===== src/rtl/alu_seq.sv =====
// alu_seq - execute-stage sequencer in front of an 8-bit combinational ALU.
//
// Accepts decoded commands over a valid/ready handshake and owns a 4x8-bit
// register file (R0..R3) plus a 4-bit status register {N,V,Z,C}. For
// arithmetic commands it drives the ALU operands/opcode/carry-in for one
// cycle and writes ALU_OUT and the ALU flags back at the end of that cycle.
// ADD16 chains two ALU passes: {R1,R0} += {R3,R2}.
//
// Ports:
//   CLK, RST             clock, asynchronous active-high reset
//   IN_VALID, IN_READY   command handshake (IN_READY high only when idle)
//   CMD, RD, RS, IMM     command code, dest/first operand, source, immediate
//   ALU_OP, ALU_A,
//   ALU_B, ALU_CI        registered ALU drive (zero when not executing)
//   ALU_OUT, ALU_C/Z/N/V combinational ALU result and flags
//   FLAGS                status register {N,V,Z,C}
//   DONE                 one-cycle pulse after a command retires
//   DBG_SEL, DBG_DATA    combinational register-file read port
//
// state    | meaning
// ---------+--------------------------------------------------------------
// S_IDLE   | ready for a command; ALU drive held at zero
// S_EXEC   | single ALU pass (or low byte of ADD16); write back at end
// S_EXEC_HI| high byte of ADD16, carry-in = low-pass carry-out

module alu_seq (
  input  logic       CLK,
  input  logic       RST,
  input  logic       IN_VALID,
  output logic       IN_READY,
  input  logic [3:0] CMD,
  input  logic [1:0] RD,
  input  logic [1:0] RS,
  input  logic [7:0] IMM,
  output logic [1:0] ALU_OP,
  output logic [7:0] ALU_A,
  output logic [7:0] ALU_B,
  output logic       ALU_CI,
  input  logic [7:0] ALU_OUT,
  input  logic       ALU_C,
  input  logic       ALU_Z,
  input  logic       ALU_N,
  input  logic       ALU_V,
  output logic [3:0] FLAGS,
  output logic       DONE,
  input  logic [1:0] DBG_SEL,
  output logic [7:0] DBG_DATA
);

  typedef enum logic [1:0] {
    S_IDLE    = 2'd0,
    S_EXEC    = 2'd1,
    S_EXEC_HI = 2'd2
  } state_t;

  localparam logic [3:0] CMD_ADC   = 4'd0;
  localparam logic [3:0] CMD_SUB   = 4'd1;
  localparam logic [3:0] CMD_INC   = 4'd2;
  localparam logic [3:0] CMD_DEC   = 4'd3;
  localparam logic [3:0] CMD_ADD16 = 4'd4;
  localparam logic [3:0] CMD_MOV   = 4'd5;
  localparam logic [3:0] CMD_LDI   = 4'd6;
  localparam logic [3:0] CMD_CLC   = 4'd7;

  localparam logic [1:0] OP_ADD = 2'b00;
  localparam logic [1:0] OP_SUB = 2'b01;
  localparam logic [1:0] OP_INC = 2'b10;
  localparam logic [1:0] OP_DEC = 2'b11;

  state_t          state;
  logic [3:0][7:0] regs;
  logic [3:0]      flags;
  logic [3:0]      cmd_q;
  logic [1:0]      rd_q;
  logic [1:0]      rs_q;
  logic [7:0]      imm_q;
  logic            lo_z;
  logic            done;

  always_ff @(posedge CLK or posedge RST) begin
    if (RST) begin
      state  <= S_IDLE;
      regs   <= '0;
      flags  <= 4'b0000;
      cmd_q  <= 4'd0;
      rd_q   <= 2'd0;
      rs_q   <= 2'd0;
      imm_q  <= 8'h00;
      lo_z   <= 1'b0;
      done   <= 1'b0;
      ALU_OP <= OP_ADD;
      ALU_A  <= 8'h00;
      ALU_B  <= 8'h00;
      ALU_CI <= 1'b0;
    end else begin
      done <= 1'b0;
      unique case (state)
        S_IDLE: begin
          if (IN_VALID) begin
            cmd_q <= CMD;
            rd_q  <= RD;
            rs_q  <= RS;
            imm_q <= IMM;
            state <= S_EXEC;
            // Operands are registered here so the ALU sees a clean drive for
            // the whole EXEC cycle; the register file is settled at this
            // point because a previous command has already retired.
            unique case (CMD)
              CMD_ADC: begin
                ALU_OP <= OP_ADD;
                ALU_A  <= regs[RD];
                ALU_B  <= regs[RS];
                ALU_CI <= flags[0];
              end
              CMD_SUB: begin
                ALU_OP <= OP_SUB;
                ALU_A  <= regs[RD];
                ALU_B  <= regs[RS];
                ALU_CI <= 1'b0;
              end
              CMD_INC: begin
                ALU_OP <= OP_INC;
                ALU_A  <= regs[RD];
                ALU_B  <= 8'h00;
                ALU_CI <= 1'b0;
              end
              CMD_DEC: begin
                ALU_OP <= OP_DEC;
                ALU_A  <= regs[RD];
                ALU_B  <= 8'h00;
                ALU_CI <= 1'b0;
              end
              CMD_ADD16: begin
                ALU_OP <= OP_ADD;
                ALU_A  <= regs[0];
                ALU_B  <= regs[2];
                ALU_CI <= 1'b0;
              end
              default: begin
                ALU_OP <= OP_ADD;
                ALU_A  <= 8'h00;
                ALU_B  <= 8'h00;
                ALU_CI <= 1'b0;
              end
            endcase
          end
        end

        S_EXEC: begin
          ALU_OP <= OP_ADD;
          ALU_A  <= 8'h00;
          ALU_B  <= 8'h00;
          ALU_CI <= 1'b0;
          state  <= S_IDLE;
          done   <= 1'b1;
          unique case (cmd_q)
            CMD_ADC, CMD_SUB, CMD_INC, CMD_DEC: begin
              regs[rd_q] <= ALU_OUT;
              flags      <= {ALU_N, ALU_V, ALU_Z, ALU_C};
            end
            CMD_ADD16: begin
              regs[0] <= ALU_OUT;
              lo_z    <= ALU_Z;
              // High pass: the low carry-out is held directly in ALU_CI.
              ALU_OP  <= OP_ADD;
              ALU_A   <= regs[1];
              ALU_B   <= regs[3];
              ALU_CI  <= ALU_C;
              state   <= S_EXEC_HI;
              done    <= 1'b0;
            end
            CMD_MOV: regs[rd_q] <= regs[rs_q];
            CMD_LDI: regs[rd_q] <= imm_q;
            CMD_CLC: flags[0]   <= 1'b0;
            default: ;
          endcase
        end

        S_EXEC_HI: begin
          regs[1] <= ALU_OUT;
          // 16-bit zero needs both bytes zero; N/V/C come from the high byte.
          flags   <= {ALU_N, ALU_V, lo_z & ALU_Z, ALU_C};
          ALU_OP  <= OP_ADD;
          ALU_A   <= 8'h00;
          ALU_B   <= 8'h00;
          ALU_CI  <= 1'b0;
          done    <= 1'b1;
          state   <= S_IDLE;
        end

        default: state <= S_IDLE;
      endcase
    end
  end

  assign IN_READY = (state == S_IDLE);
  assign FLAGS    = flags;
  assign DONE     = done;
  assign DBG_DATA = regs[DBG_SEL];

endmodule


===== config.mk =====
export PLATFORM = ihp-sg13g2
export DESIGN_NAME = alu_seq
export DESIGN_NICKNAME = d
export VERILOG_FILES = /design/src/rtl/alu_seq.sv
export SDC_FILE = /design/constraint.sdc
export NUM_CORES = 1
export LEC_CHECK = 0
export CAP_MARGIN = 20
export CORE_MARGIN = 20
export CORE_UTILIZATION = 55
export CTS_BUF_LIST = sg13g2_buf_2
export DETAILED_ROUTE_END_ITERATION = 10
export DONT_BUFFER_PORTS = 1
export PLACE_DENSITY = 0.87
export SLEW_MARGIN = 15
export SYNTH_ARGS = -nofsm -noshare
export SYNTH_HDL_FRONTEND = slang
export SYNTH_SLANG_ARGS = --single-unit

===== constraint.sdc =====
create_clock -name CLK -period 1.8 [get_ports CLK]
set_clock_uncertainty 0.15 [all_clocks]
set_input_delay 0.18 -clock CLK [delete_from_list [all_inputs] [get_ports CLK]]
set_output_delay 0.18 -clock CLK [all_outputs]
set_load 0.01 [all_outputs]

===== ihp-sg13g2_excerpts/config.mk =====
# Some lines of ihp-sg13g2/config.mk
# A value set with ?= is a default, which the design's own settings replace.
export DONT_USE_CELLS += \
sg13g2_lgcp_1 \
sg13g2_sighold \
sg13g2_slgcp_1 \
sg13g2_dfrbp_2
export IO_PLACER_V ?= Metal2
export IO_PLACER_H ?= Metal3
export MIN_ROUTING_LAYER    ?= Metal2
export MAX_ROUTING_LAYER    ?= Metal5

===== ihp-sg13g2_excerpts/tech.lef =====
# Some lines of ihp-sg13g2/lef/sg13g2_tech.lef
LAYER Metal1
  TYPE ROUTING ;
  DIRECTION HORIZONTAL ;
  PITCH 0.42 ;
  WIDTH 0.16 ;
END Metal1
LAYER Metal2
  TYPE ROUTING ;
  DIRECTION VERTICAL ;
  PITCH 0.48 ;
  WIDTH 0.20 ;
END Metal2
LAYER Metal3
  TYPE ROUTING ;
  DIRECTION HORIZONTAL ;
  PITCH 0.42 ;
  WIDTH 0.20 ;
END Metal3
LAYER Metal4
  TYPE ROUTING ;
  DIRECTION VERTICAL ;
  PITCH 0.48 ;
  WIDTH 0.20 ;
END Metal4
LAYER Metal5
  TYPE ROUTING ;
  DIRECTION HORIZONTAL ;
  PITCH 0.42 ;
  WIDTH 0.20 ;
END Metal5
# Some lines of ihp-sg13g2/lef/sg13g2_stdcell.lef
SITE CoreSite
  CLASS CORE ;
  SIZE 0.48 BY 3.78 ;
END CoreSite

===== ihp-sg13g2_excerpts/setRC.tcl =====
# Some lines of ihp-sg13g2/setRC.tcl
# Resistance in kohm and capacitance in pF, per um of wire. Final timing uses extracted values instead.
set_layer_rc -layer Metal2 -resistance 2.53519E-03 -capacitance 1.69121E-04
set_layer_rc -layer Metal3 -resistance 1.54329E-03 -capacitance 1.82832E-04
set_layer_rc -layer Metal4 -resistance 6.31424E-04 -capacitance 1.66454E-04
set_layer_rc -layer Metal5 -resistance 6.84051E-04 -capacitance 8.57431E-05
set_wire_rc -signal -resistance 2.07259E-03 -capacitance 1.73072E-04
set_wire_rc -clock -resistance 2.48603E-03 -capacitance 1.44812E-04

===== ihp-sg13g2_excerpts/cells.lib =====
/* Excerpt of the cell library that the flow read, with its values unchanged. Cells: for some kinds
   of gate, the type with the most total area after synthesis of run 1. Some cells of the worst
   setup path after synthesis of run 1 are included. Some of that path's arcs have their delay
   table, with only the index points near the path's slews and loads. Where several tables fit an
   arc's edges, the slowest sets its delay; tables that set no delay on this path are left out. The
   other tables are samples, cut to their first index points. Everything else is left out. */
/* ihp-sg13g2/lib/sg13g2_stdcell_typ_1p20V_25C.lib */
library (sg13g2_stdcell_typ_1p20V_25C) {
  delay_model : table_lookup;
  capacitive_load_unit (1,pf);
  leakage_power_unit : "1pW";
  time_unit : "1ns";
  voltage_unit : "1V";
  nom_temperature : 25;
  nom_voltage : 1.2;
  operating_conditions (sg13g2_stdcell_typ_1p20V_25C) {
    process : 1;
    temperature : 25;
    voltage : 1.2;
  }
  power_lut_template (POWER_7x7ds1) {
    variable_1 : input_transition_time;
    variable_2 : total_output_net_capacitance;
  }
  lu_table_template (TIMING_DELAY_7x7ds1) {
    variable_1 : input_net_transition;
    variable_2 : total_output_net_capacitance;
  }
  power_lut_template (passive_POWER_7x1ds1) {
    variable_1 : input_transition_time;
  }
  cell (sg13g2_a221oi_1) {
    area : 14.5152;
    pin (Y) {
      direction : "output";
      function : "!((A1*A2)+(B1*B2)+C1)";
      timing () {
        related_pin : "A2";
        timing_sense : negative_unate;
        timing_type : combinational;
        when : "(A1 * B1 * !B2 * !C1)";
        cell_rise (TIMING_DELAY_7x7ds1) {
          index_1 ("0.0186, 0.0966, 0.174");
          index_2 ("0.001, 0.0234");
          values ( \
            "0.118621, 0.318279", \
            "0.148888, 0.349803", \
            "0.16945, 0.373222" \
          );
        }
      }
    }
    pin (A1) {
      direction : "input";
      capacitance : 0.00296655;
      rise_capacitance : 0.00294125;
      fall_capacitance : 0.00299185;
    }
    pin (A2) {
      direction : "input";
      capacitance : 0.00300247;
      rise_capacitance : 0.00305076;
      fall_capacitance : 0.00295419;
    }
    pin (B1) {
      direction : "input";
      capacitance : 0.00292453;
      rise_capacitance : 0.00291621;
      fall_capacitance : 0.00293285;
    }
    pin (B2) {
      direction : "input";
      capacitance : 0.00302059;
      rise_capacitance : 0.00308525;
      fall_capacitance : 0.00295594;
    }
    pin (C1) {
      direction : "input";
      capacitance : 0.0028559;
      rise_capacitance : 0.00293337;
      fall_capacitance : 0.00277843;
    }
  }
  cell (sg13g2_a22oi_1) {
    area : 10.8486;
    cell_leakage_power : 138.865;
    pin (Y) {
      direction : "output";
      function : "!((A1*A2)+(B1*B2))";
    }
    pin (A1) {
      direction : "input";
      capacitance : 0.00310361;
      rise_capacitance : 0.00308057;
      fall_capacitance : 0.00312665;
    }
    pin (A2) {
      direction : "input";
      capacitance : 0.00309569;
      rise_capacitance : 0.00314706;
      fall_capacitance : 0.00304433;
    }
    pin (B1) {
      direction : "input";
      capacitance : 0.00303787;
      rise_capacitance : 0.00317505;
      fall_capacitance : 0.0029007;
    }
    pin (B2) {
      direction : "input";
      capacitance : 0.00301539;
      rise_capacitance : 0.00307879;
      fall_capacitance : 0.002952;
    }
  }
  cell (sg13g2_buf_2) {
    area : 9.072;
    pin (X) {
      direction : "output";
      function : "A";
      timing () {
        related_pin : "A";
        timing_sense : positive_unate;
        timing_type : combinational;
        cell_rise (TIMING_DELAY_7x7ds1) {
          index_1 ("0.0186, 0.0966");
          index_2 ("0.078, 0.1296, 0.216");
          values ( \
            "0.169967, 0.241918, 0.362315", \
            "0.20844, 0.280341, 0.400506" \
          );
        }
      }
    }
    pin (A) {
      direction : "input";
      capacitance : 0.00261926;
      rise_capacitance : 0.002663;
      fall_capacitance : 0.00257552;
    }
  }
  cell (sg13g2_dfrbpq_1) {
    area : 48.9888;
    cell_leakage_power : 510.516;
    pin (Q) {
      direction : "output";
      function : "IQ";
      timing () {
        related_pin : "CLK";
        timing_sense : non_unate;
        timing_type : rising_edge;
        cell_rise (TIMING_DELAY_7x7ds1) {
          index_1 ("0.0186, 0.0966");
          index_2 ("0.001, 0.0234");
          values ( \
            "0.156312, 0.221556", \
            "0.193883, 0.259702" \
          );
        }
      }
    }
    pin (CLK) {
      direction : "input";
      capacitance : 0.00276968;
      rise_capacitance : 0.00296935;
      fall_capacitance : 0.00253673;
      internal_power () {
        rise_power (passive_POWER_7x1ds1) {
          index_1 ("0.0186, 0.0966");
          values ( \
            "0.0110468, 0.0106605" \
          );
        }
      }
    }
    pin (D) {
      direction : "input";
      capacitance : 0.00141962;
      rise_capacitance : 0.00140953;
      fall_capacitance : 0.00142972;
    }
    pin (RESET_B) {
      direction : "input";
      capacitance : 0.00508666;
      rise_capacitance : 0.00509659;
      fall_capacitance : 0.00507838;
    }
    ff (IQ,IQN) {
      clear : "RESET_B'";
      clocked_on : "CLK";
      next_state : "D";
    }
  }
  cell (sg13g2_mux4_1) {
    area : 38.1024;
    cell_leakage_power : 464.975;
    pin (X) {
      direction : "output";
      function : "(A0*(!S0*!S1))+(A1*(S0*!S1))+(A2*(!S0*S1))+(A3*(S0*S1))";
      timing () {
        related_pin : "S0";
        timing_sense : negative_unate;
        timing_type : combinational;
        when : "(A2 * !A3 * S1)";
        cell_fall (TIMING_DELAY_7x7ds1) {
          index_1 ("0.174, 0.3294, 0.6408");
          index_2 ("0.001, 0.0234, 0.039");
          values ( \
            "0.259685, 0.3404, 0.380296", \
            "0.296848, 0.377372, 0.417106", \
            "0.352369, 0.433161, 0.472763" \
          );
        }
      }
      internal_power () {
        related_pin : "S1";
        rise_power (POWER_7x7ds1) {
          index_1 ("0.0186, 0.0966, 0.174");
          index_2 ("0.001, 0.0234");
          values ( \
            "0.00743647, 0.00773567", \
            "0.00772987, 0.00809227", \
            "0.00800182, 0.00827592" \
          );
        }
      }
    }
    pin (A0) {
      direction : "input";
      capacitance : 0.0027824;
      rise_capacitance : 0.00282588;
      fall_capacitance : 0.00273892;
    }
    pin (A1) {
      direction : "input";
      capacitance : 0.00275974;
      rise_capacitance : 0.00280055;
      fall_capacitance : 0.00271894;
    }
    pin (A2) {
      direction : "input";
      capacitance : 0.00278105;
      rise_capacitance : 0.0028228;
      fall_capacitance : 0.0027393;
    }
    pin (A3) {
      direction : "input";
      capacitance : 0.00284281;
      rise_capacitance : 0.00288339;
      fall_capacitance : 0.00280222;
    }
    pin (S0) {
      direction : "input";
      capacitance : 0.00824878;
      rise_capacitance : 0.00983066;
      fall_capacitance : 0.0066669;
    }
    pin (S1) {
      direction : "input";
      capacitance : 0.00501805;
      rise_capacitance : 0.0050733;
      fall_capacitance : 0.0049628;
    }
  }
  cell (sg13g2_o21ai_1) {
    area : 9.072;
    pin (Y) {
      direction : "output";
      function : "!((A1+A2)*B1)";
      timing () {
        related_pin : "A2";
        timing_sense : negative_unate;
        timing_type : combinational;
        cell_fall (TIMING_DELAY_7x7ds1) {
          index_1 ("0.174, 0.3294, 0.6408");
          index_2 ("0.001, 0.0234, 0.039");
          values ( \
            "0.0752713, 0.197652, 0.26575", \
            "0.0903018, 0.244209, 0.320506", \
            "0.105905, 0.314431, 0.408094" \
          );
        }
      }
    }
    pin (A1) {
      direction : "input";
      capacitance : 0.00337155;
      rise_capacitance : 0.00346418;
      fall_capacitance : 0.00327892;
    }
    pin (A2) {
      direction : "input";
      capacitance : 0.0033406;
      rise_capacitance : 0.00352754;
      fall_capacitance : 0.00315366;
    }
    pin (B1) {
      direction : "input";
      capacitance : 0.00320963;
      rise_capacitance : 0.00329962;
      fall_capacitance : 0.00311964;
    }
  }
}

# Use of the excerpt's cells after synthesis of run 1
# synth_cell_usage
cell_type	count	area_um2
dfrbpq_1	75	3674.2
mux4_1	32	1219.3
a22oi_1	34	368.9
o21ai_1	27	244.9
a221oi_1	10	145.2
buf_2	9	81.6
types not in the excerpt (23)	232	2469.4
total	419	8203.4

# Worst setup path after synthesis of run 1, arc by arc
# OpenSTA, ideal clock, no wires.
# synth_launch
path_type	reg-to-reg
launch_clock_arrival_ns	0.0000
# synth_arcs
cell_type	arc	edge_in_out	in_slew_ns	fanout	output_load_pF	cell_delay_ns
dfrbpq_1	CLK -> Q	rise -> rise	0.0000	1	0.0027	0.1522
buf_2	A -> X	rise -> rise	0.0235	9	0.0816	0.1774
mux4_1	S0 -> X	rise -> fall	0.1743	2	0.0058	0.2771
a221oi_1	A2 -> Y	fall -> rise	0.0488	3	0.0106	0.2159
o21ai_1	A2 -> Y	rise -> fall	0.1999	1	0.0028	0.0878
a21o_1	A2 -> X	fall -> fall	0.0499	1	0.0014	0.1143
# synth_path_end
arrival_ns	1.0248
t_required_ns	1.5311
slack_ns	0.5063

==> results.md, run 1 <==
* Run status: finished, violations left
* Failing checks: max-fanout violations
* Comb power frac at 23.5%
* Pwr dens at 591 nW/µm²
* Setup TNS at 0 ns
* Ant. Diodes at 0
* Synth area leader: dfrbpq_1
* Initial DRC Count at 330
* #FFs+latches synth at 75
* Fill cells at 660
* Final HPWL DP at 12400 µm
* Post-route insts no fill at 479
* Clock network fraction of total power at 10.7%
* Post-synth top area share at 44.8%
* Fin crit share at 96.7%
* Vias at 3736
* Final Critical Period at 1.74 ns
* DR DRC count at 0
* Fin area at 8870 µm²
* Total wire length at 16600 µm
* I/O pin total at 66
* Slew at the pin closest to its max-slew limit at 0.481 ns
* Internal power at 3.84 mW
* Gr usage total at 8.46%
* CP Cell Sequence: nor2b_2, nor4_1, nand2b_1, o21ai_1, mux2_1
* Later-pin clock latency in the skew report at 0.34 ns
* Final Hold Slack at 0.0215 ns
* Max-fanout violation count at 1
* Syn-to-layout area delta at 8.07%
* Final Max Tran Viols at 0
* Post-DRT Antenna Nets at 0
* # rows at 31
* Crit path kind: flip-flop to flip-flop
* Height of the die at 162 µm
* WP data arrival at 1.81 ns
* Post-Synthesis Cell Area at 8200 µm²
* Post-CTS setup buffer count at 0
* Crit Path Max Fanout at 8
* Critical Path End Type: flip-flop
* Setup Viol. Count Final at 0
* Core Area at 14300 µm²
* Clock root buffer: buf_2
* Die footprint at 26300 µm²
* Area of the multi-input gates at 4020 µm²
* Yosys Warn Count at 1
* Syn Nets at 452
* Vias in the first global route at 3645
* Grt ovf at 0
* Dpl cells at 421
* Initial core utilization at 57.4%
* Share of cells above drive strength 1 at 6.26%
* First-pass DRT Iterations at 5
* Ranking of synthesized cells by area: dfrbpq_1, mux4_1, mux2_1
* Reg clk slew, reported paths at 0.07 ns
* Rel. slew slack at 80.8%
* Startpoint Class: flip-flop
* H-tree levels at 4
* Synth cell types at 29
* Sequential cell area at 3670 µm²
* Nets at 509
* Leak at 402 nW
* Worst min path class: input pin to flip-flop
* Max frequency at 0.574 GHz
* Switching Fraction at 26.7%
* Final Hold Viols at 0
* Peak VDD IR at 5.08 mV
* Port Buf Inserts at 0
* Critical Path RT at 1.87 ns
* Slowest stage delay, CP at 0.40 ns
* Initial antenna violation count at 0
* Clock buffer depth at 2
* DR WL/cell at 34.7 µm
* Core Util, Final at 62.1%
* TritonCTS clock tree: done
* Via density at 7.80
* Mapped Cells at 419
* Sequential Power Share at 65.8%
* Num tapcells at 0
* CTS sink cnt at 75
* Avg Cell Area, Syn at 19.6 µm²
* Psw at 1.40 mW
* Die X at 162 µm
* Total CTS buffers at 17
* Share of the yosys chip area belonging to registers at 44.8%
* Worst-path cell with the longest stage delay: nor4_1
* First-pass GRT wire length at 25000 µm
* Post-DP Area at 8090 µm²
* Ys flop type: dfrbpq_1
* GP Congestion at 0.492
* Largest net degree at the start of global routing at 17
* Max-Cap Viols at 0
## power groups by stage
| stage | Clock (mW) | Combinational (mW) | Sequential [mW] |
|---|---|---|---|
| floorplan | 0 | 1.04 | 3.26 |
| global placement | 0 | 1.12 | 3.43 |
| detailed placement | 0 | 1.15 | 3.48 |
| CTS | 0.573 | 1.21 | 3.44 |
| global route | 0.625 | 1.32 | 3.50 |
| finish | 0.562 | 1.23 | 3.45 |
## final cells by class
class | instances | share of cell area [%]
Multi-Input combinational cell | 286 | 45.3
Clock buffer | 17 | 1.74
Timing Repair Buffer | 77 | 10.0
Inverter | 19 | 1.19
Sequential cell | 75 | 41.4
Clock inverter | 5 | 0.307
## what timing repair did
action	CTS	global route
gates resized for setup	0	1
setup endpoints to repair	0	2
endpoints found under the hold margin	68	9
hold buffers	33	3
## registers in the layout, summed over array words and instances, names as in the netlist, 2 cells and up
register / cells
cmd_q: 4
imm_q: 8
regs: 32
ALU_A: 8
state: 2
rd_q: 2
ALU_OP: 2
FLAGS: 4
rs_q: 2
ALU_B: 8
## cells in the final DEF (no fill, tap or decap), types with 2 or more instances in the layout
cell,instances
mux4_1,32
nand2_1,45
buf_1,38
dlygate4sd3_1,36
nand4_1,2
buf_2,20
nor2_1,8
nor2_2,2
nand3_1,16
a21o_1,10
nor4_1,2
nor3_1,4
nor2b_2,3
nand2b_1,16
inv_1,23
and2_1,11
a221oi_1,10
a21oi_1,12
dfrbpq_1,75
mux2_1,42
o21ai_1,27
a22oi_1,34
or2_1,4
## through the flow
step | power, mW | worst slack, ns
after floorplan | 4.30 | 0.506
after global placement | 4.55 | 0.289
after detailed placement | 4.63 | 0.251
after CTS | 5.23 | 0.139
after global routing | 5.44 | -0.0147
final | 5.24 | 0.0587
## path summary, 6_finish.rpt
path                       startpoint  endpoint  slack (ns)  cells past startpoint
min                            CMD[0]    ALU_CI        0.02                      4
max in group asynchronous         RST      lo_z        0.68                      4
min in group asynchronous         RST  regs[25]        0.30                      2
min reg2reg                  imm_q[2]  imm_q[2]        0.17                      1
max reg2reg                  state[1]  ALU_B[1]        0.06                      5
max                          state[1]  ALU_B[1]        0.06                      5
## cell families (layout without fill, tap and decap cells)
| kind of cell | count (synthesis) | in the layout | synth area share, % |
|---|---|---|---|
| buffers and inverters | 58 | 118 | 6.33 |
| multiplexers | 74 | 74 | 24.2 |
| XOR/XNOR | 1 | 1 | 0.177 |
| AO/OA/AOI/OAI | 94 | 94 | 12.3 |
| AND/OR/NAND/NOR | 117 | 117 | 12.3 |
| flip-flops | 75 | 75 | 44.8 |
## critical path: cells and delay by family (launching register included)
kind	cells	cell delay [ns]
compound gates	1	0.16
flops	1	0.25
mux	1	0.12
simple gates	3	0.94
## Yosys cell counts, drive strengths merged, types with 11 or more instances
cell type and n:
dfrbpq 75, nand2 46, mux2 42, buf 39
a22oi 34, mux4 32, o21ai 27, inv 19
nand2b 16, nand3 16, a21oi 13, and2 11
## routing by layer
layer,global-route usage [%],wire [µm],up-vias
Metal1,-,-,1748
Metal2,20.9,8140,1797
Metal3,13.6,7540,186
Metal4,0.262,933,5
Metal5,0,22,-
Note: power is estimated with default switching activity, not from simulation.
==> run 2: changes to the inputs <==
PLACE_DENSITY = 0.88   (was 0.87)
==> results.md, run 2 (same netlist as run 1, synthesis figures left out) <==
* Initial core utilization at 57.4% (unchanged)
* Reg clk slew, reported paths at 0.07 ns (about the same)
* # rows at 31 (unchanged)
* WL Metal3 at 7500 µm (-0.62%)
* WP buf/inv at 2 (+2)
* Height of the die at 162 µm (unchanged)
* Psw at 1.40 mW (about the same)
* Rel. slew slack at 85.2% (+4.4 points)
* Comb power frac at 23.6% (about the same)
* Final HPWL DP at 12500 µm (+0.68%)
* Fill cells at 666 (+0.91%)
* Vias in the first global route at 3711 (+1.8%)
* Slew at the pin closest to its max-slew limit at 0.371 ns (-0.110 ns)
* Clock buffer depth at 2 (unchanged)
* WP data arrival at 1.76 ns (-0.05 ns)
* Pwr dens at 592 nW/µm² (about the same)
* Crit Path Max Fanout at 8 (unchanged)
* Most frequent cells in the layout: dfrbpq_1, nand2_1, mux2_1, buf_1, dlygate4sd3_1
* TritonCTS clock tree: done
* Wire length on Metal2 at 7590 µm (-6.8%)
* Gr usage total at 8.75% (+0.30 points)
* First-pass DRT Iterations at 4 (-1)
* Initial antenna violation count at 0 (unchanged)
* Core Area at 14300 µm² (unchanged)
* Worst R2R Start: state[1]
* Max-Cap Viols at 0 (unchanged)
* Slowest stage delay, CP at 0.40 ns (about the same)
* DR DRC count at 0 (unchanged)
* Final Max Tran Viols at 0 (unchanged)
* Later-pin clock latency in the skew report at 0.34 ns (about the same)
* CP Cell Sequence: nor2_1, nand2_2, nor3_1, a22oi_1, dlygate4sd3_1, inv_1
* CTS sink cnt at 75 (unchanged)
* Leak at 402 nW (about the same)
* Worst setup margin at 0.113 ns (+0.0541 ns)
* Switching Fraction at 26.7% (about the same)
* Core Util, Final at 62.0% (about the same)
* Crit path kind: flip-flop to flip-flop
* Peak VDD IR at 10.3 mV (+100%)
* Share of cells above drive strength 1 at 5.83% (-0.43 points)
* Post-DRT Antenna Nets at 0 (unchanged)
* Critical Path Start: state[1]
* Total power at 5.24 mW (about the same)
* Syn-to-layout area delta at 8.01% (about the same)
* Die footprint at 26300 µm² (unchanged)
* Fin crit share at 93.7% (-3.0 points)
* Setup TNS at 0 ns (unchanged)
* Total wire length at 16700 µm (+0.35%)
* GP Congestion at 0.502 (+2.1%)
* Worst min path class: input pin to flip-flop
* Max FFs per register at 32 (unchanged)
* Total CTS buffers at 17 (unchanged)
* Final Critical Period at 1.69 ns (-0.0541 ns)
* DR WL/cell at 34.8 µm (+0.15%)
* Critical Path RT at 1.87 ns (about the same)
* Max frequency at 0.593 GHz (+3.2%)
* CP delay by family, top: simple AND/OR/NAND/NOR gates
* RSZ-0062 raised after global routing: no
* Grt ovf at 0 (unchanged)
* Sequential Power Share at 66.0% (+0.2 points)
* First-pass GRT wire length at 25600 µm (+2.5%)
* R2R Setup Slk at 0.11 ns (+0.05 ns)
* Port Buf Inserts at 0 (unchanged)
* Via density at 7.73 (-0.88%)
* Max-fanout violation count at 1 (unchanged)
* Nets at 510 (+0.20%)
* Clock network fraction of total power at 10.5% (-0.2 points)
* Reg2reg end: ALU_OP[1]
* Setup Viol. Count Final at 0 (unchanged)
* Critical Path End Type: flip-flop
* R2r worst-path depth at 6 (+1)
* Logic depth of the worst setup path including buffers at 6 (+1)
* Final Hold Viols at 0 (unchanged)
* Ant. Diodes at 0 (unchanged)
* Initial DRC Count at 331 (+0.30%)
* Run status: finished, violations left
* Largest net degree at the start of global routing at 17 (unchanged)
* Metal4 WL post-DR at 1600 µm (+71%)
* Die X at 162 µm (unchanged)
* Crit path capture: ALU_OP[1]
* Vias at 3711 (-0.67%)
* Internal power at 3.84 mW (about the same)
* Worst-path cell with the longest stage delay: dlygate4sd3_1
* Failing checks: max-fanout violations
* I/O pin total at 66 (unchanged)
* Setup slack at placement at 0.295 ns (+0.0432 ns)
* Commonest non-fill, non-tap cell in the layout: dfrbpq_1
* Most flop-heavy register: regs
* Startpoint Class: flip-flop
* H-tree levels at 4 (unchanged)
* Num tapcells at 0 (unchanged)
* Clock root buffer: buf_2
==> run 2: cell types whose count changed in the layout (fill, tap and decap cells not counted) <==
cell           previous run  this run
buf_1                    38        42
dlygate4sd3_1            36        35
buf_2                    20        18
==> run 2: worst register-to-register path: stages (launching register included) <==
cell           delay (ns)
dfrbpq_1             0.24
nor2_1               0.19
nand2_2              0.22
nor3_1               0.23
a22oi_1              0.11
dlygate4sd3_1        0.40
inv_1                0.04
==> run 2: area by class of cell <==
class	instances	area, µm²	area share, %
inverters	19	105	1.19
clock buffers	17	154	1.74
repair buffers	78	885	9.99
multi-input cells	286	4020	45.3
flip-flops and latches	75	3670	41.5
clock inverters	5	27.2	0.307
==> run 2: repair_timing <==
item,CTS,global route
endpoints found under the hold margin,68,6
resized for setup,0,1
endpoints found under the setup margin,0,2
setup buffers,0,0
hold buffers,33,2
==> run 2: worst min path at each step <==
stage                          end  slack, ns   from  cells past startpoint
after floorplan           FLAGS[1]       0.13  ALU_Z                      2
after global placement    FLAGS[1]       0.14  ALU_Z                      2
after detailed placement  FLAGS[1]       0.14  ALU_Z                      2
after CTS                 ALU_B[6]      0.002  RS[1]                      4
after global routing      ALU_A[6]      0.002  RD[1]                      4
final                     ALU_A[6]       0.02  RD[1]                      4
==> run 2: routing by layer <==
| metal | track usage, % | part of all wire [%] |
|---|---|---|
| Metal4 | 0.750 | 9.6 |
| Metal2 | 21.4 | 45 |
| Metal3 | 13.9 | 45 |
| Metal5 | 0 | 0.084 |
==> run 2: power by group through the flow <==
stage / Combinational (mW) / Sequential (mW) / Clock (mW)
3_3_place_gp: 1.12 / 3.44 / 0
6_report: 1.24 / 3.46 / 0.548
2_1_floorplan: 1.04 / 3.26 / 0
4_1_cts: 1.21 / 3.45 / 0.564
3_5_place_dp: 1.15 / 3.49 / 0
5_1_grt: 1.33 / 3.52 / 0.617
==> run 2: per-stage QoR <==
step                      cell area (µm²)  std cells  hold slack, ns
after global routing                 8860        480         0.00222
after detailed placement             8100        423           0.139
after global placement               8100        423           0.142
after floorplan                      8210        419           0.131
after CTS                            8830        478         0.00154
final                                8860        480          0.0230
==> run 3: changes to the inputs <==
--- a/config.mk
+++ b/config.mk
@@ -13,5 +13,5 @@
 export DONT_BUFFER_PORTS = 1
 export PLACE_DENSITY = 0.88
-export SLEW_MARGIN = 15
+export SLEW_MARGIN = 20
 export SYNTH_ARGS = -nofsm -noshare
 export SYNTH_HDL_FRONTEND = slang
==> constraint.sdc (replaced) <==
create_clock -name CLK -period 1.8 [get_ports CLK]
set_clock_uncertainty 0.15 [all_clocks]
set_input_delay 0.36 -clock CLK [delete_from_list [all_inputs] [get_ports CLK]]
set_output_delay 0.36 -clock CLK [all_outputs]
set_load 0.01 [all_outputs]
==> results.md, run 3 (same netlist as run 1, synthesis figures left out) <==
* Run status: finished, violations left
* Failing checks: max-fanout violations
* Core Util, Final at 61.4% (-0.60 points)
* Die footprint at 26300 µm² (unchanged)
* Initial DRC Count at 210 (-37%)
* Rel. slew slack at 82.6% (-2.6 points)
* Internal power at 3.83 mW (-0.18%)
* Psw at 1.38 mW (-1.1%)
* Fin crit share at 91.8% (-1.9 points)
* Fill cells at 698 (+4.8%)
* Switching Fraction at 26.5% (-0.19 points)
* Final Critical Period at 1.65 ns (-0.0349 ns)
* # rows at 31 (unchanged)
* Clock network fraction of total power at 10.7% (+0.2 points)
* Max-fanout violation count at 1 (unchanged)
* Max frequency at 0.605 GHz (+2.1%)
* Total wire length at 16200 µm (-3.2%)
* H-tree levels at 4 (unchanged)
* Crit Path Max Fanout at 8 (unchanged)
* Height of the die at 162 µm (unchanged)
* DR DRC count at 0 (unchanged)
* Critical Path End Type: flip-flop
* Vias in the first global route at 3519 (-5.2%)
* Comb power frac at 23.2% (-0.4 points)
* Nets at 505 (-0.98%)
* TritonCTS clock tree: done
* Share of cells above drive strength 1 at 6.11% (+0.27 points)
* Clock root buffer: buf_2
* Setup Viol. Count Final at 0 (unchanged)
* Gr usage total at 8.41% (-0.35 points)
* Clock buffer depth at 2 (unchanged)
* DR WL/cell at 34.0 µm (-2.2%)
* Grt ovf at 0 (unchanged)
* Startpoint Class: flip-flop
* Initial core utilization at 57.4% (unchanged)
* Slew at the pin closest to its max-slew limit at 0.437 ns (+0.0661 ns)
* Die X at 162 µm (unchanged)
* RSZ-0062 raised after global routing: no
* Setup TNS at 0 ns (unchanged)
* Final Max Tran Viols at 0 (unchanged)
* Num tapcells at 0 (unchanged)
* Final HPWL DP at 12400 µm (-0.25%)
* Syn-to-layout area delta at 6.97%
* Post-DRT Antenna Nets at 0 (unchanged)
* Port Buf Inserts at 0 (unchanged)
* First-pass GRT wire length at 24800 µm (-3.2%)
* Total power at 5.22 mW (-0.43%)
* First-pass DRT Iterations at 4 (unchanged)
* Post-CTS setup buffer count at 0 (unchanged)
* Peak VDD IR at 6.04 mV (-41%)
* Most flop-heavy register: regs
* Worst min path class: input pin to flip-flop
* WP data arrival at 1.72 ns (-0.04 ns)
* Largest net degree at the start of global routing at 17 (unchanged)
* Later-pin clock latency in the skew report at 0.34 ns (about the same)
* I/O pin total at 66 (unchanged)
* Sequential Power Share at 66.1% (about the same)
* Final Hold Viols at 0 (unchanged)
* Via density at 7.49 (-3.1%)
* Pwr dens at 595 nW/µm² (+0.53%)
* Ant. Diodes at 0 (unchanged)
* Max-Cap Viols at 0 (unchanged)
* Initial antenna violation count at 0 (unchanged)
* Max FFs per register at 32 (unchanged)
* Vias at 3559 (-4.1%)
* Crit path kind: flip-flop to flip-flop
* GP Congestion at 0.501 (-0.28%)
* CTS sink cnt at 75 (unchanged)
* Critical Path RT at 1.87 ns (about the same)
* Core Area at 14300 µm² (unchanged)
* Commonest non-fill, non-tap cell in the layout: dfrbpq_1
* Reg clk slew, reported paths at 0.07 ns (about the same)
* Leak at 400 nW (-0.67%)
* Total CTS buffers at 17 (unchanged)
* Most frequent cells in the layout: dfrbpq_1, nand2_1, mux2_1, buf_1, a22oi_1
==> run 3: cell types whose count changed in the layout (fill, tap and decap cells not counted), sizes merged <==
cell         change
dlygate4sd3      -7
buf              +2
==> run 3: stage by stage <==
stage / cell area, µm² / hold slack [ns] / setup slack (ns) / cells
2_1_floorplan: 8210 / 0.138 / 0.340 / 419
6_report: 8780 / 0.0421 / 0.148 / 475
3_5_place_dp: 8140 / 0.160 / 0.228 / 425
4_1_cts: 8600 / 0.000860 / 0.195 / 464
5_1_grt: 8780 / 0.00178 / 0.0497 / 475
3_3_place_gp: 8140 / 0.157 / 0.251 / 425
==> run 3: repair_timing <==
item                                   in CTS  in global routing
gates resized for setup                     0                  0
endpoints found under the hold margin      20                 17
hold buffers                               17                 11
==> run 3: cell type report <==
type                       instances  area, µm²  area share, %
timing repair buffer              73        804           9.16
clock inverter                     5       27.2          0.310
inverter                          19        105           1.20
sequential                        75       3670           41.9
clock buffer                      17        154           1.76
multi-input combinational        286       4010           45.7
==> run 3: critical path, stage by stage (launching register included) <==
cell	delay, ns
dfrbpq_1	0.27
nand2b_1	0.17
nor4_1	0.20
buf_1	0.21
buf_1	0.21
a22oi_1	0.12
a21oi_1	0.10
a21o_1	0.09
==> run 3: power by group through the flow <==
stage / combinational [mW] / sequential (mW) / clock, mW
after floorplan: 1.04 / 3.26 / 0
after global placement: 1.11 / 3.44 / 0
after detailed placement: 1.15 / 3.50 / 0
after CTS: 1.19 / 3.46 / 0.571
after global routing: 1.31 / 3.52 / 0.641
final: 1.21 / 3.45 / 0.561
==> run 3: path summary, 6_finish.rpt <==
path                       cells after the start        from  slack (ns)       end
setup / recovery                               7    state[0]        0.15  ALU_A[4]
hold / removal                                 2  ALU_OUT[6]        0.04   regs[6]
setup reg to reg                               7    state[0]        0.15  ALU_A[4]
hold reg to reg                                1    imm_q[4]        0.17  imm_q[4]
max in group asynchronous                      3         RST        0.89  ALU_B[5]
min in group asynchronous                      1         RST        0.08   regs[8]
==> run 3: layer usage <==
layer	up-vias	wire length (µm)	track usage, %
Metal4	3	879	0.332
Metal5	-	21	0
Metal3	137	7350	13.0
Metal2	1669	7920	21.3
Metal1	1750	-	-
